===== src/rtl/noc_router_output_port.sv =====
// Output port: round-robin arbitration of NUM_IN requesters into a DEPTH-entry FWFT FIFO feeding one link.
// Latency: a packet granted at edge N is on out_packet after edge N (no empty bypass).
// Backpressure: out_ready low holds the head; a full FIFO withholds every grant, even while popping.
module noc_router_output_port #(
    parameter int PKT_W  = 13,
    parameter int NUM_IN = 4,
    parameter int DEPTH  = 4
) (
    input  logic                      clk,
    input  logic                      reset,
    input  logic [NUM_IN-1:0]         req_valid,
    input  logic [NUM_IN*PKT_W-1:0]   req_packet,
    output logic [NUM_IN-1:0]         req_ready,
    output logic                      out_valid,
    output logic [PKT_W-1:0]          out_packet,
    input  logic                      out_ready,
    output logic [$clog2(DEPTH):0]    fifo_count
);

    localparam int PTR_W = $clog2(DEPTH);
    localparam int CNT_W = $clog2(DEPTH) + 1;
    localparam int IDX_W = $clog2(NUM_IN);
    localparam logic [CNT_W-1:0] FULL_CNT = CNT_W'(DEPTH);

    logic [PKT_W-1:0] mem [DEPTH];
    logic [PTR_W-1:0] wr_ptr;
    logic [PTR_W-1:0] rd_ptr;
    logic [CNT_W-1:0] count;
    logic [IDX_W-1:0] rr_ptr;

    logic             found;
    logic [IDX_W-1:0] winner;
    logic [IDX_W-1:0] next_rr;
    logic             grant;
    logic             pop;
    int               idx;

    // Rotating priority search starting at rr_ptr; first requester found wins.
    always_comb begin
        found  = 1'b0;
        winner = '0;
        idx    = 0;
        for (int k = 0; k < NUM_IN; k++) begin
            idx = int'(rr_ptr) + k;
            if (idx >= NUM_IN) idx = idx - NUM_IN;
            if (!found && req_valid[idx]) begin
                found  = 1'b1;
                winner = IDX_W'(idx);
            end
        end
    end

    assign grant     = reset && found && (count != FULL_CNT);
    assign req_ready = grant ? (NUM_IN'(1) << winner) : '0;
    assign next_rr   = (winner == IDX_W'(NUM_IN - 1)) ? '0 : winner + 1'b1;

    assign out_valid  = (count != '0);
    assign out_packet = out_valid ? mem[rd_ptr] : '0;
    assign pop        = out_valid && out_ready;
    assign fifo_count = count;

    always_ff @(posedge clk) begin
        if (!reset) begin
            wr_ptr <= '0;
            rd_ptr <= '0;
            count  <= '0;
            rr_ptr <= '0;
        end else begin
            if (grant) begin
                wr_ptr <= wr_ptr + PTR_W'(1);
                rr_ptr <= next_rr;
            end
            if (pop) rd_ptr <= rd_ptr + PTR_W'(1);
            case ({grant, pop})
                2'b10:   count <= count + CNT_W'(1);
                2'b01:   count <= count - CNT_W'(1);
                default: count <= count;
            endcase
        end
    end

    // Storage needs no reset: out_packet is masked to zero while empty.
    always_ff @(posedge clk) begin
        if (grant) mem[wr_ptr] <= req_packet[winner*PKT_W +: PKT_W];
    end

endmodule


===== config.mk =====
export PLATFORM = ihp-sg13g2
export DESIGN_NAME = noc_router_output_port
export DESIGN_NICKNAME = d
export VERILOG_FILES = /design/src/rtl/noc_router_output_port.sv
export SDC_FILE = /design/constraint.sdc
export NUM_CORES = 1
export LEC_CHECK = 0
export ABC_AREA = 1
export BUFFER_PORTS_ARGS = -buffer_cell sg13g2_buf_2
export CORE_ASPECT_RATIO = 1.2
export CORE_MARGIN = 25
export CORE_UTILIZATION = 53
export CTS_BUF_LIST = sg13g2_buf_8
export CTS_CLUSTER_DIAMETER = 200
export DETAILED_ROUTE_END_ITERATION = 10
export PLACE_DENSITY = 0.8
export RECOVER_POWER = 25
export SYNTH_ARGS = -nofsm -noshare
export SYNTH_HDL_FRONTEND = slang
export SYNTH_SLANG_ARGS = --single-unit

===== constraint.sdc =====
create_clock -name clk -period 1.6 [get_ports clk]
set_clock_uncertainty 0.15 [all_clocks]
set_input_delay 0 -clock clk [delete_from_list [all_inputs] [get_ports clk]]
set_output_delay 0 -clock clk [all_outputs]
set_load 0.05 [all_outputs]

==> qor.txt, run 1 <==
Metal3 Usage GRT: 12.5%
Routability cong.: 0.582
Final nets: 845
Post-route clock period utilization: 106%
TritonCTS clock tree: built
Worst Path Max Fanout: 8
CP bufs+invs: 3
DPL Wire Length: 13800 microns
Top Usage Layer GRT: Metal2
Max-fanout violation count: 1
Tot Pwr: 8.73 mW
Core outline area: 0.0147 sq mm
Fin. max-slew vios: 0
ANT cells: 0
Drt total wl: 19700 microns
Psw: 3.10 mW
Clk buf depth: 2
Avg WL per Cell: 24.6 microns
Sw frac: 35.5%
Syn avg cell area: 14.5 sq um
Clk slew on worst S/H paths: 0.03 ns
Commonest non-fill, non-tap cell in the layout: buf_2
FP Rows: 35
Largest net degree at the start of global routing: 17
YS warnings: 1
Initial antenna violation count: 0
Metal4 Track Usage GR: 0.321%
CP max-delay cell: dfrbpq_2
DP Cell Count: 713
CP top delay family: simple AND/OR/NAND/NOR gates
Clk pwr share: 14.8%
PwrDens: 816 mW/mm^2
Input/output buffers: 79
CP Launch Type: register
Seq/Total Area, Yosys: 39.0%
Worst slew pin tran: 0.232 ns
DRC: 0
Synth Cell Area: 0.00791 sq mm
Worst setup path category: register to register
Metal2 Use GR: 23.0%
Setup-failing EPs final: 57
Post-route minimum period: 1.70 ns
Vias/cell: 5.64
P&R area growth vs syn: 35.3%
Share of layout cells above drive strength 1: 33.8%
H-tree depth: 4
Well Taps: 0
GRT overflow: 0
Worst EP arrival: 1.66 ns
TritonRoute pass-1 iters: 4
Outcome: finished with violations
Tot GR Track Use: 8.64%
Leakage: 338 nW
Post-Syn Instances: 546
Comb power frac: 48.2%
Int Power: 5.64 mW
Relative slew slack: 90.7%
ANT nets after route: 0
CTS Buf Count: 17
Global-route wire length before repair: 28800 microns
CP max stage delay: 0.24 ns
Skew-Pair Late Insertion Delay: 0.23 ns
Layout Cells excl Fill: 799
CTS root buf: buf_8
Max cap viols: 0
Crit-path cells: buf_2 -> xor2_1 -> nor2_2 -> nor2_2 -> nand2_2 -> nand3_1 -> nand2_2 -> buf_8 -> buf_8 -> nand3_1 -> nand2_2 -> nor3_2 -> nor2b_2
Vias in the first global route: 4370
HP Class: input pin to register
Max frequency: 590 MHz
CP endpoint kind: register
Initial core utilization: 53.9%
Seq cells post-synth: 63
Unrepaired setup endpoints after global routing: true
Worst EP required: 1.56 ns
Cell mode on critical path: nand2_2
Drt initial violations: 301
Die ar.: 0.0297 sq mm
Vias: 4504
Part of the power in registers: 37.0%
Failing checks: max-fanout violations, negative setup slack
Die width: 162 microns
Netlist cell types: 27
Clock sinks: 63
# IOs: 80
Peak supply drop: 16.2 mV
Most frequent cells in the layout: 85 x buf_2, 63 x tiehi, 61 x dfrbpq_1, 59 x nand3_1, 58 x inv_1
Setup ws final: -0.0963 ns
Hold violation total from the final report: 0
Die height: 184 microns
==> power groups by stage <==
stage	Sequential (mW)	Combinational, mW	Clock (mW)
after CTS	3.23	3.74	1.31
after floorplan	3.19	3.01	0
after global routing	3.28	4.52	1.38
after global placement	3.22	3.33	0
after detailed placement	3.24	3.45	0
final	3.23	4.21	1.30
==> cell usage after synthesis <==
library cell  count  share of area [%]
tiehi             1              0.092
mux2_1            1               0.23
nand3_1          59                6.8
buf_2             8               0.92
nand2b_1         25                2.9
inv_1            45                3.1
buf_16            4                2.3
buf_4             5               0.92
nand2_1          68                6.2
xnor2_1           1               0.18
nor2_2            5               0.69
inv_4             1               0.14
o21ai_1          28                3.2
a21oi_1          46                5.3
nand2_2          29                4.0
nor3_2           44                9.1
nor2b_2          21                3.4
buf_8             9                2.7
a22oi_1           1               0.14
nor3_1           17                1.9
nor2b_1          33                3.8
dfrbpq_1         63                 39
xor2_1            1               0.18
buf_1             9               0.83
nor2_1           20                1.8
inv_2             1              0.092
nand4_1           1               0.14
==> sequential cells by signal (all words and copies together), names as in the netlist, named ones only <==
| signal | flops |
|---|---|
| mem | 52 |
| rr_ptr | 2 |
| rd_ptr | 2 |
| fifo_count | 3 |
| wr_ptr | 2 |
==> stage by stage <==
stage | util [%] | worst slack [ns] | hold slack, ns | cell area [sq um] | TNS, ns
2_1_floorplan | - | -0.0447 | -0.0629 | 8370 | -0.0447
3_3_place_gp | 61.6 | -0.000849 | 0.0136 | 9040 | -0.00169
3_5_place_dp | 61.6 | -0.0755 | 0.0224 | 9040 | -1.16
6_report | 73.0 | -0.0963 | 0.0118 | 10700 | -2.89
5_1_grt | 73.0 | -0.166 | 0.00574 | 10700 | -7.00
4_1_cts | 70.6 | -0.0215 | 0.0000859 | 10400 | -0.308
==> cells by family after synthesis <==
family,count (synthesis),share of synthesized area [%]
simple gates,322,40.7
buf+inv,82,11.0
compound gates,75,8.62
flops,63,39.0
xor+xnor,2,0.367
mux,1,0.229
other cells,1,0.0917
==> cell type report <==
class	count	area, sq um
Clock buffer	17	401
Clock inverter	15	81.6
Fill cell	649	3960
Inverter	47	267
Multi-Input combinational cell	400	4100
Sequential cell	63	3090
Tie cell	63	457
Timing Repair Buffer	194	2310
==> routing by layer <==
metal / routed length [microns] / vias up
Metal1: - / 2268
Metal2: 10700 / 2062
Metal3: 7930 / 174
Metal4: 1030 / 0
Metal5: 0 / -
==> repair_timing <==
| item | in CTS | in global routing |
|---|---|---|
| hold buffers | 41 | 0 |
| pin swaps | 6 | 34 |
| endpoints found under the hold margin | 55 | 0 |
| setup endpoints to repair | 56 | 64 |
| setup buffers | 2 | 11 |
| resized for setup | 32 | 48 |
==> worst paths after layout <==
kind / from / to / slack, ns / cells past startpoint
hold reg to reg: rd_ptr[1]$_SDFFE_PN0P_ / rd_ptr[1]$_SDFFE_PN0P_ / 0.17 / 2
setup reg to reg: rr_ptr[0]$_SDFFE_PN0P_ / mem[1][0]$_DFFE_PP_ / -0.1 / 13
setup / recovery: rr_ptr[0]$_SDFFE_PN0P_ / mem[1][0]$_DFFE_PP_ / -0.1 / 13
hold / removal: req_packet[6] / mem[1][6]$_DFFE_PP_ / 0.01 / 5
==> worst min-delay path, delay by kind of cell <==
family                 cells  cell delay (ns)
and+or+nand+nor            4             0.28
buffers and inverters      1             0.06
(Power assumes the default switching activity.)
==> run 2, diff against run 1 <==
--- a/config.mk
+++ b/config.mk
@@ -9,11 +9,11 @@
 export BUFFER_PORTS_ARGS = -buffer_cell sg13g2_buf_2
 export CORE_ASPECT_RATIO = 1.2
 export CORE_MARGIN = 25
-export CORE_UTILIZATION = 53
+export CORE_UTILIZATION = 59
 export CTS_BUF_LIST = sg13g2_buf_8
 export CTS_CLUSTER_DIAMETER = 200
 export DETAILED_ROUTE_END_ITERATION = 10
-export PLACE_DENSITY = 0.8
+export PLACE_DENSITY = 0.85
 export RECOVER_POWER = 25
 export SYNTH_ARGS = -nofsm -noshare
 export SYNTH_HDL_FRONTEND = slang
==> constraint.sdc (replaced) <==
create_clock -name clk -period 1.9 [get_ports clk]
set_clock_uncertainty 0.15 [all_clocks]
set_input_delay 0 -clock clk [delete_from_list [all_inputs] [get_ports clk]]
set_output_delay 0 -clock clk [all_outputs]
set_load 0.05 [all_outputs]
==> qor.txt, run 2 (same netlist as run 1, synthesis figures left out) <==
CP Launch Type: register (unchanged)
Most frequent cells in the layout: 77 x buf_2, 63 x nand2_1, 63 x tiehi, 62 x dfrbpq_1, 59 x nand3_1 (was 85 x buf_2, 63 x tiehi, 61 x dfrbpq_1, 59 x nand3_1, 58 x inv_1)
# IOs: 80 (unchanged)
Worst EP arrival: 1.70 ns (was 1.66 ns)
Multi-input gate area in the final layout: 0.00399 sq mm (was 0.00410 sq mm)
HP Class: input pin to register (unchanged)
Clock sinks: 63 (unchanged)
Worst Path Max Fanout: 8 (unchanged)
DPL Wire Length: 13500 microns (was 13800 microns)
TritonCTS clock tree: built (unchanged)
ANT cells: 0 (unchanged)
Peak supply drop: 8.33 mV (was 16.2 mV)
Avg WL per Cell: 23.6 microns (was 24.6 microns)
Fin area: 0.0100 sq mm (was 0.0107 sq mm)
CP max stage delay: 0.20 ns (was 0.24 ns)
Levels on crit path: 13 (unchanged)
CP endpoint kind: register (unchanged)
Clk slew on worst S/H paths: 0.03 ns (about the same)
Fin. max-slew vios: 0 (unchanged)
Max frequency: 570 MHz (was 590 MHz)
Die ar.: 0.0275 sq mm (was 0.0297 sq mm)
Setup-failing EPs final: 0 (was 57)
Well Taps: 0 (unchanged)
Outcome: finished with violations (unchanged)
Final nets: 825 (was 845)
FP Rows: 33 (was 35)
Commonest non-fill, non-tap cell in the layout: buf_2 (unchanged)
Hold violation total from the final report: 0 (unchanged)
Most flop-heavy register: mem (unchanged)
Global-route wire length before repair: 28200 microns (was 28800 microns)
Skew-Pair Late Insertion Delay: 0.22 ns (was 0.23 ns)
Tot Pwr: 6.87 mW (was 8.73 mW)
Max reg flops: 52 (unchanged)
CP max-delay cell: dfrbpq_2 (unchanged)
Input/output buffers: 79 (unchanged)
Core outline area: 0.0131 sq mm (was 0.0147 sq mm)
TritonRoute pass-1 iters: 5 (was 4)
Crit-path cells: buf_8 -> inv_4 -> nor2_1 -> nor2_1 -> nor2_1 -> nand2_1 -> nand2_2 -> inv_2 -> nand3_1 -> buf_4 -> buf_1 -> nand2_1 -> nor2b_1 (was buf_2 -> xor2_1 -> nor2_2 -> nor2_2 -> nand2_2 -> nand3_1 -> nand2_2 -> buf_8 -> buf_8 -> nand3_1 -> nand2_2 -> nor3_2 -> nor2b_2)
Drt total wl: 18000 microns (was 19700 microns)
R2R cell count: 13 (unchanged)
Cell mode on critical path: nor2_1 (was nand2_2)
Drt initial violations: 385 (was 301)
Sequential cell area: 0.00309 sq mm (about the same)
Placed cell area: 0.00891 sq mm (was 0.00904 sq mm)
H-tree depth: 4 (unchanged)
PwrDens: 684 mW/mm^2 (was 816 mW/mm^2)
Tot GR Track Use: 9.09% (was 8.64%)
Initial antenna violation count: 0 (unchanged)
Initial core utilization: 60.3% (was 53.9%)
Hold Crit Depth: 5 (unchanged)
Largest net degree at the start of global routing: 17 (unchanged)
GRT overflow: 0 (unchanged)
Vias/cell: 5.63 (was 5.64)
Worst slew pin tran: 0.241 ns (was 0.232 ns)
CP bufs+invs: 5 (was 3)
Post-route minimum period: 1.75 ns (was 1.70 ns)
Die height: 177 microns (was 184 microns)
Vias: 4304 (was 4504)
Leakage: 273 nW (was 338 nW)
Worst EP required: 1.85 ns (was 1.56 ns)
Failing checks: max-fanout violations (was max-fanout violations, negative setup slack)
CTS Buf Count: 17 (unchanged)
Worst setup path category: register to register (unchanged)
Die width: 156 microns (was 162 microns)
CP top delay family: simple AND/OR/NAND/NOR gates (unchanged)
Max cap viols: 0 (unchanged)
Vias in the first global route: 4271 (was 4370)
ANT nets after route: 0 (unchanged)
Share of layout cells above drive strength 1: 28.5% (was 33.8%)
CTS root buf: buf_8 (unchanged)
Routability cong.: 0.556 (was 0.582)
DRC: 0 (unchanged)
Max-fanout violation count: 1 (unchanged)
Filler cells: 554 (was 649)
Clk buf depth: 2 (unchanged)
Post-route clock period utilization: 92.3% (was 106%)
P&R area growth vs syn: 26.9% (was 35.3%)
Relative slew slack: 90.4% (was 90.7%)
run 2: worst paths after layout:
kind | end | slack, ns | start
setup reg to reg | mem[2][4]$_DFFE_PP_ | 0.15 | rr_ptr[0]$_SDFFE_PN0P_
setup / recovery | mem[2][4]$_DFFE_PP_ | 0.15 | rr_ptr[0]$_SDFFE_PN0P_
hold / removal | mem[3][2]$_DFFE_PP_ | 0.003 | req_packet[28]
hold reg to reg | wr_ptr[0]$_SDFFE_PN0P_ | 0.16 | wr_ptr[0]$_SDFFE_PN0P_
run 2: stage by stage:
stage | hold WS [ns] | instances | worst slack [ns] | utilization (%) | setup TNS (ns)
after detailed placement | 0.0210 | 702 | -0.00564 | 68.0 | -0.00564
after floorplan | -0.0629 | 608 | 0.179 | - | 0
final | 0.00342 | 765 | 0.147 | 76.6 | 0
after global placement | 0.0123 | 702 | 0.101 | 68.0 | 0
after global routing | 0.0109 | 765 | -0.0126 | 76.6 | -0.0137
after CTS | 0.000228 | 754 | 0.00478 | 75.4 | 0
run 2: worst min-delay path, stage by stage:
cell and delay [ns]:
buf_2 0.06, nand3_1 0.05, nand2_2 0.10, nor3_2 0.10
nor2b_1 0.04
run 2: cell type report:
class,instances,share of cell area (%)
clock buffer,17,3.99
clock inverter,1,0.0542
inverter,47,2.62
multi-input combinational,400,39.7
sequential,63,30.7
tie,63,4.55
timing repair buffer,174,18.3
run 2: metal layers:
layer | track usage, % | wire length, microns | vias up
Metal5 | 0 | 1 | -
Metal1 | - | - | 2210
Metal4 | 0.149 | 942 | 2
Metal3 | 12.9 | 7250 | 169
Metal2 | 24.7 | 9850 | 1923
run 2: repair_timing:
item | CTS | global route
pin swaps | 0 | 3
resized for setup | 2 | 20
hold endpoints to repair | 44 | 0
setup buffers | 0 | 11
endpoints found under the setup margin | 6 | 57
hold buffers | 34 | 0
run 2: report_power, final:
group          switching [mW]  internal [mW]
logic                    1.91           1.23
clock network           0.366          0.650
registers               0.152           2.56
==> run 3, diff against run 2 <==
--- a/config.mk
+++ b/config.mk
@@ -5,15 +5,14 @@
 export SDC_FILE = /design/constraint.sdc
 export NUM_CORES = 1
 export LEC_CHECK = 0
-export ABC_AREA = 1
 export BUFFER_PORTS_ARGS = -buffer_cell sg13g2_buf_2
 export CORE_ASPECT_RATIO = 1.2
 export CORE_MARGIN = 25
-export CORE_UTILIZATION = 59
+export CORE_UTILIZATION = 56
 export CTS_BUF_LIST = sg13g2_buf_8
 export CTS_CLUSTER_DIAMETER = 200
 export DETAILED_ROUTE_END_ITERATION = 10
-export PLACE_DENSITY = 0.85
+export PLACE_DENSITY = 0.84
 export RECOVER_POWER = 25
 export SYNTH_ARGS = -nofsm -noshare
 export SYNTH_HDL_FRONTEND = slang
==> qor.txt, run 3 <==
Final nets: 462 (was 825)
Max reg flops: 52 (unchanged)
Final core occ: 72.8% (was 76.6%)
Initial antenna violation count: 0 (unchanged)
Max Used Layer: Metal4 (was Metal5)
Tot GR Track Use: 6.85% (was 9.09%)
Leakage: 229 nW (was 273 nW)
Metal2 wire length: 6250 microns (was 9850 microns)
Worst EP arrival: 1.50 ns (was 1.70 ns)
Clk pwr share: 20.2% (was 14.8%)
Relative slew slack: 84.3% (was 90.4%)
DRC: 0 (unchanged)
Max frequency: 605 MHz (was 570 MHz)
YS warnings: 1 (unchanged)
Seq cells post-synth: 63 (unchanged)
Worst R2R End: mem[2][12]$_DFFE_PP_ (was mem[2][4]$_DFFE_PP_)
DPL Wire Length: 9240 microns (was 13500 microns)
CP max-delay cell: buf_1 (was dfrbpq_2)
Most frequent cells in the layout: 76 x buf_2, 63 x dfrbpq_1, 63 x tiehi, 50 x mux2_1, 26 x mux4_1 (was 77 x buf_2, 63 x nand2_1, 63 x tiehi, 62 x dfrbpq_1, 59 x nand3_1)
Core outline area: 0.0104 sq mm (was 0.0131 sq mm)
Routability cong.: 0.564 (was 0.556)
FP Rows: 29 (was 33)
Hold violation total from the final report: 0 (unchanged)
Vias in the first global route: 2505 (was 4271)
Max cap viols: 0 (unchanged)
Skew-Pair Late Insertion Delay: 0.22 ns (about the same)
Share of layout cells above drive strength 1: 25.4% (was 28.5%)
Setup slack, reg-to-reg: 0.27 ns (was 0.15 ns)
R2R cell count: 6 (was 13)
CP bufs+invs: 4 (was 5)
Post-CTS Setup Bufs: 0 (unchanged)
Detail Route Metal4 WL: 276 microns (was 942 microns)
Setup-failing EPs final: 0 (unchanged)
Cell mode on critical path: buf_1 (was nor2_1)
Post-route clock period utilization: 87.0% (was 92.3%)
Largest net degree at the start of global routing: 17 (unchanged)
Synth top area share: 50.7% (was 39.0%)
Vias: 2243 (was 4304)
CTS root buf: buf_8 (unchanged)
CP top delay family: buffers and inverters (was simple AND/OR/NAND/NOR gates)
Max-fanout violation count: 1 (unchanged)
Post-route minimum period: 1.65 ns (was 1.75 ns)
P&R area growth vs syn: 23.8% (was 26.9%)
Comb power frac: 25.8% (was 45.7%)
Vias/cell: 5.58 (was 5.63)
Sw frac: 22.7% (was 35.4%)
Layout Cells excl Fill: 402 (was 765)
Seq/Total Area, Yosys: 50.7% (was 39.0%)
TritonRoute pass-1 iters: 4 (was 5)
Failing checks: max-fanout violations (unchanged)
PwrDens: 656 mW/mm^2 (was 684 mW/mm^2)
Outcome: finished with violations (unchanged)
Top-count cell post-synth: dfrbpq_1 (was nand2_1)
Part of the power in registers: 54.0% (was 39.5%)
Drt initial violations: 134 (was 385)
HP Class: input pin to register (unchanged)
Crit path capture: req_ready[2] (was mem[2][4]$_DFFE_PP_)
Synth Cell Area: 0.00609 sq mm (was 0.00791 sq mm)
CP Launch Type: register (unchanged)
Crit. Startpoint: rr_ptr[1]$_SDFFE_PN0P_ (was rr_ptr[0]$_SDFFE_PN0P_)
H-tree depth: 4 (unchanged)
Worst setup path category: register to output pin (was register to register)
Drt total wl: 11600 microns (was 18000 microns)
Input/output buffers: 79 (unchanged)
CP max stage delay: 0.27 ns (was 0.20 ns)
Commonest non-fill, non-tap cell in the layout: buf_2 (unchanged)
CTS Buf Count: 17 (unchanged)
Levels on crit path: 8 (was 13)
ANT cells: 0 (unchanged)
RR Startpoint: rr_ptr[0]$_SDFFE_PN0P_ (unchanged)
Well Taps: 0 (unchanged)
Worst Path Max Fanout: 8 (unchanged)
DP Cell Count: 381 (was 702)
Unrepaired setup endpoints after global routing: false
Die height: 164 microns (was 177 microns)
Clk buf depth: 2 (unchanged)
# IOs: 80 (unchanged)
Avg WL per Cell: 28.9 microns (was 23.6 microns)
Worst slew pin tran: 0.393 ns (was 0.241 ns)
Post-Syn Instances: 238 (was 546)
Most instantiated cells after synthesis: 63 x dfrbpq_1, 50 x mux2_1, 26 x mux4_1, 17 x nor2b_1, 11 x nor2_1 (was 68 x nand2_1, 63 x dfrbpq_1, 59 x nand3_1, 46 x a21oi_1, 45 x inv_1)
Top cells by area, synth: dfrbpq_1 51%, mux4_1 16%, mux2_1 15% (was dfrbpq_1 39%, nor3_2 9.1%, nand3_1 6.8%)
Initial core utilization: 58.8% (was 60.3%)
Setup TNS: 0 ns (unchanged)
Syn avg cell area: 25.6 sq um (was 14.5 sq um)
Global-route wire length before repair: 17500 microns (was 28200 microns)
Die ar.: 0.0238 sq mm (was 0.0275 sq mm)
Psw: 1.12 mW (was 2.43 mW)
Netlist cell types: 32 (was 27)
Crit-path cells: a21oi_1 -> o21ai_1 -> a22oi_1 -> buf_1 -> buf_1 -> inv_1 -> nor3_1 -> buf_2 (was buf_8 -> inv_4 -> nor2_1 -> nor2_1 -> nor2_1 -> nand2_1 -> nand2_2 -> inv_2 -> nand3_1 -> buf_4 -> buf_1 -> nand2_1 -> nor2b_1)
Tot Pwr: 4.95 mW (was 6.87 mW)
Clock sinks: 63 (unchanged)
Metal3 wire length: 5100 microns (was 7250 microns)
GRT overflow: 0 (unchanged)
Hold Crit Depth: 3 (was 5)
Peak supply drop: 5.45 mV (was 8.33 mV)
Worst EP required: 1.75 ns (was 1.85 ns)
CP endpoint kind: output pin (was register)
ANT nets after route: 0 (unchanged)
Die width: 145 microns (was 156 microns)
Int Power: 3.82 mW (was 4.44 mW)
Clk slew on worst S/H paths: 0.03 ns (about the same)
Synth area leader: dfrbpq_1 (unchanged)
Most flop-heavy register: mem (unchanged)
Top FF cell, synth: dfrbpq_1 (unchanged)
TritonCTS clock tree: built (unchanged)
Fin. max-slew vios: 0 (unchanged)
## run 3: what timing repair did
action,CTS,global route
hold endpoints to repair,8,0
hold buffers,3,0
resized for setup,0,0
## run 3: per-stage QoR
step	hold WS, ns	area (sq um)	worst slack (ns)
CTS	0.0277	7590	0.241
finish	0.0452	7540	0.248
global placement	0.0352	7130	0.423
detailed placement	0.0473	7130	0.397
floorplan	-0.0629	6540	0.356
global route	0.0463	7540	0.135
## run 3: per-layer routing
| metal | up-vias | track usage [%] |
|---|---|---|
| Metal2 | 991 | 17.3 |
| Metal1 | 1217 | - |
| Metal4 | 0 | 0.312 |
| Metal5 | - | 0 |
| Metal3 | 35 | 10.7 |
## run 3: worst min path at each step
stage	slack (ns)	startpoint	to
2_1_floorplan	-0.06	reset	rr_ptr[0]$_SDFFE_PN0P_
3_3_place_gp	0.04	reset	rr_ptr[0]$_SDFFE_PN0P_
3_5_place_dp	0.05	reset	rr_ptr[0]$_SDFFE_PN0P_
4_1_cts	0.03	req_valid[0]	rr_ptr[0]$_SDFFE_PN0P_
5_1_grt	0.05	req_packet[0]	mem[1][0]$_DFFE_PP_
6_report	0.05	req_packet[0]	mem[1][0]$_DFFE_PP_
## run 3: area by class of cell
cell class / count / area, sq um
Clock buffer: 17 / 401
Sequential cell: 63 / 3090
Tie cell: 63 / 457
Inverter: 7 / 38.1
Fill cell: 451 / 2820
Timing Repair Buffer: 100 / 898
Clock inverter: 1 / 5.44
Multi-Input combinational cell: 151 / 2660
## run 3: kinds of logic (layout without fill, tap and decap cells)
kind of cell,Yosys count,in the layout,share of synthesized area (%)
DFF,63,63,50.7
muxes,79,79,32.1
and+or+nand+nor,53,53,8.28
other,1,63,0.119
xor gates and xnor gates,6,6,1.43
AOI/OAI and AO/OA,13,13,2.14
buffers and inverters,23,125,5.21
## run 3: worst min-delay path: stages
cell and delay [ns]:
buf_2 0.05, mux4_1 0.19, mux2_1 0.11
## run 3: power groups by stage
stage                     clock network [mW]  registers (mW)  logic [mW]
after global routing                    1.08            2.72        1.37
after floorplan                            0            2.62        1.06
after global placement                     0            2.67        1.27
after detailed placement                   0            2.69        1.28
after CTS                               1.02            2.68        1.30
final                                   1.00            2.67        1.28
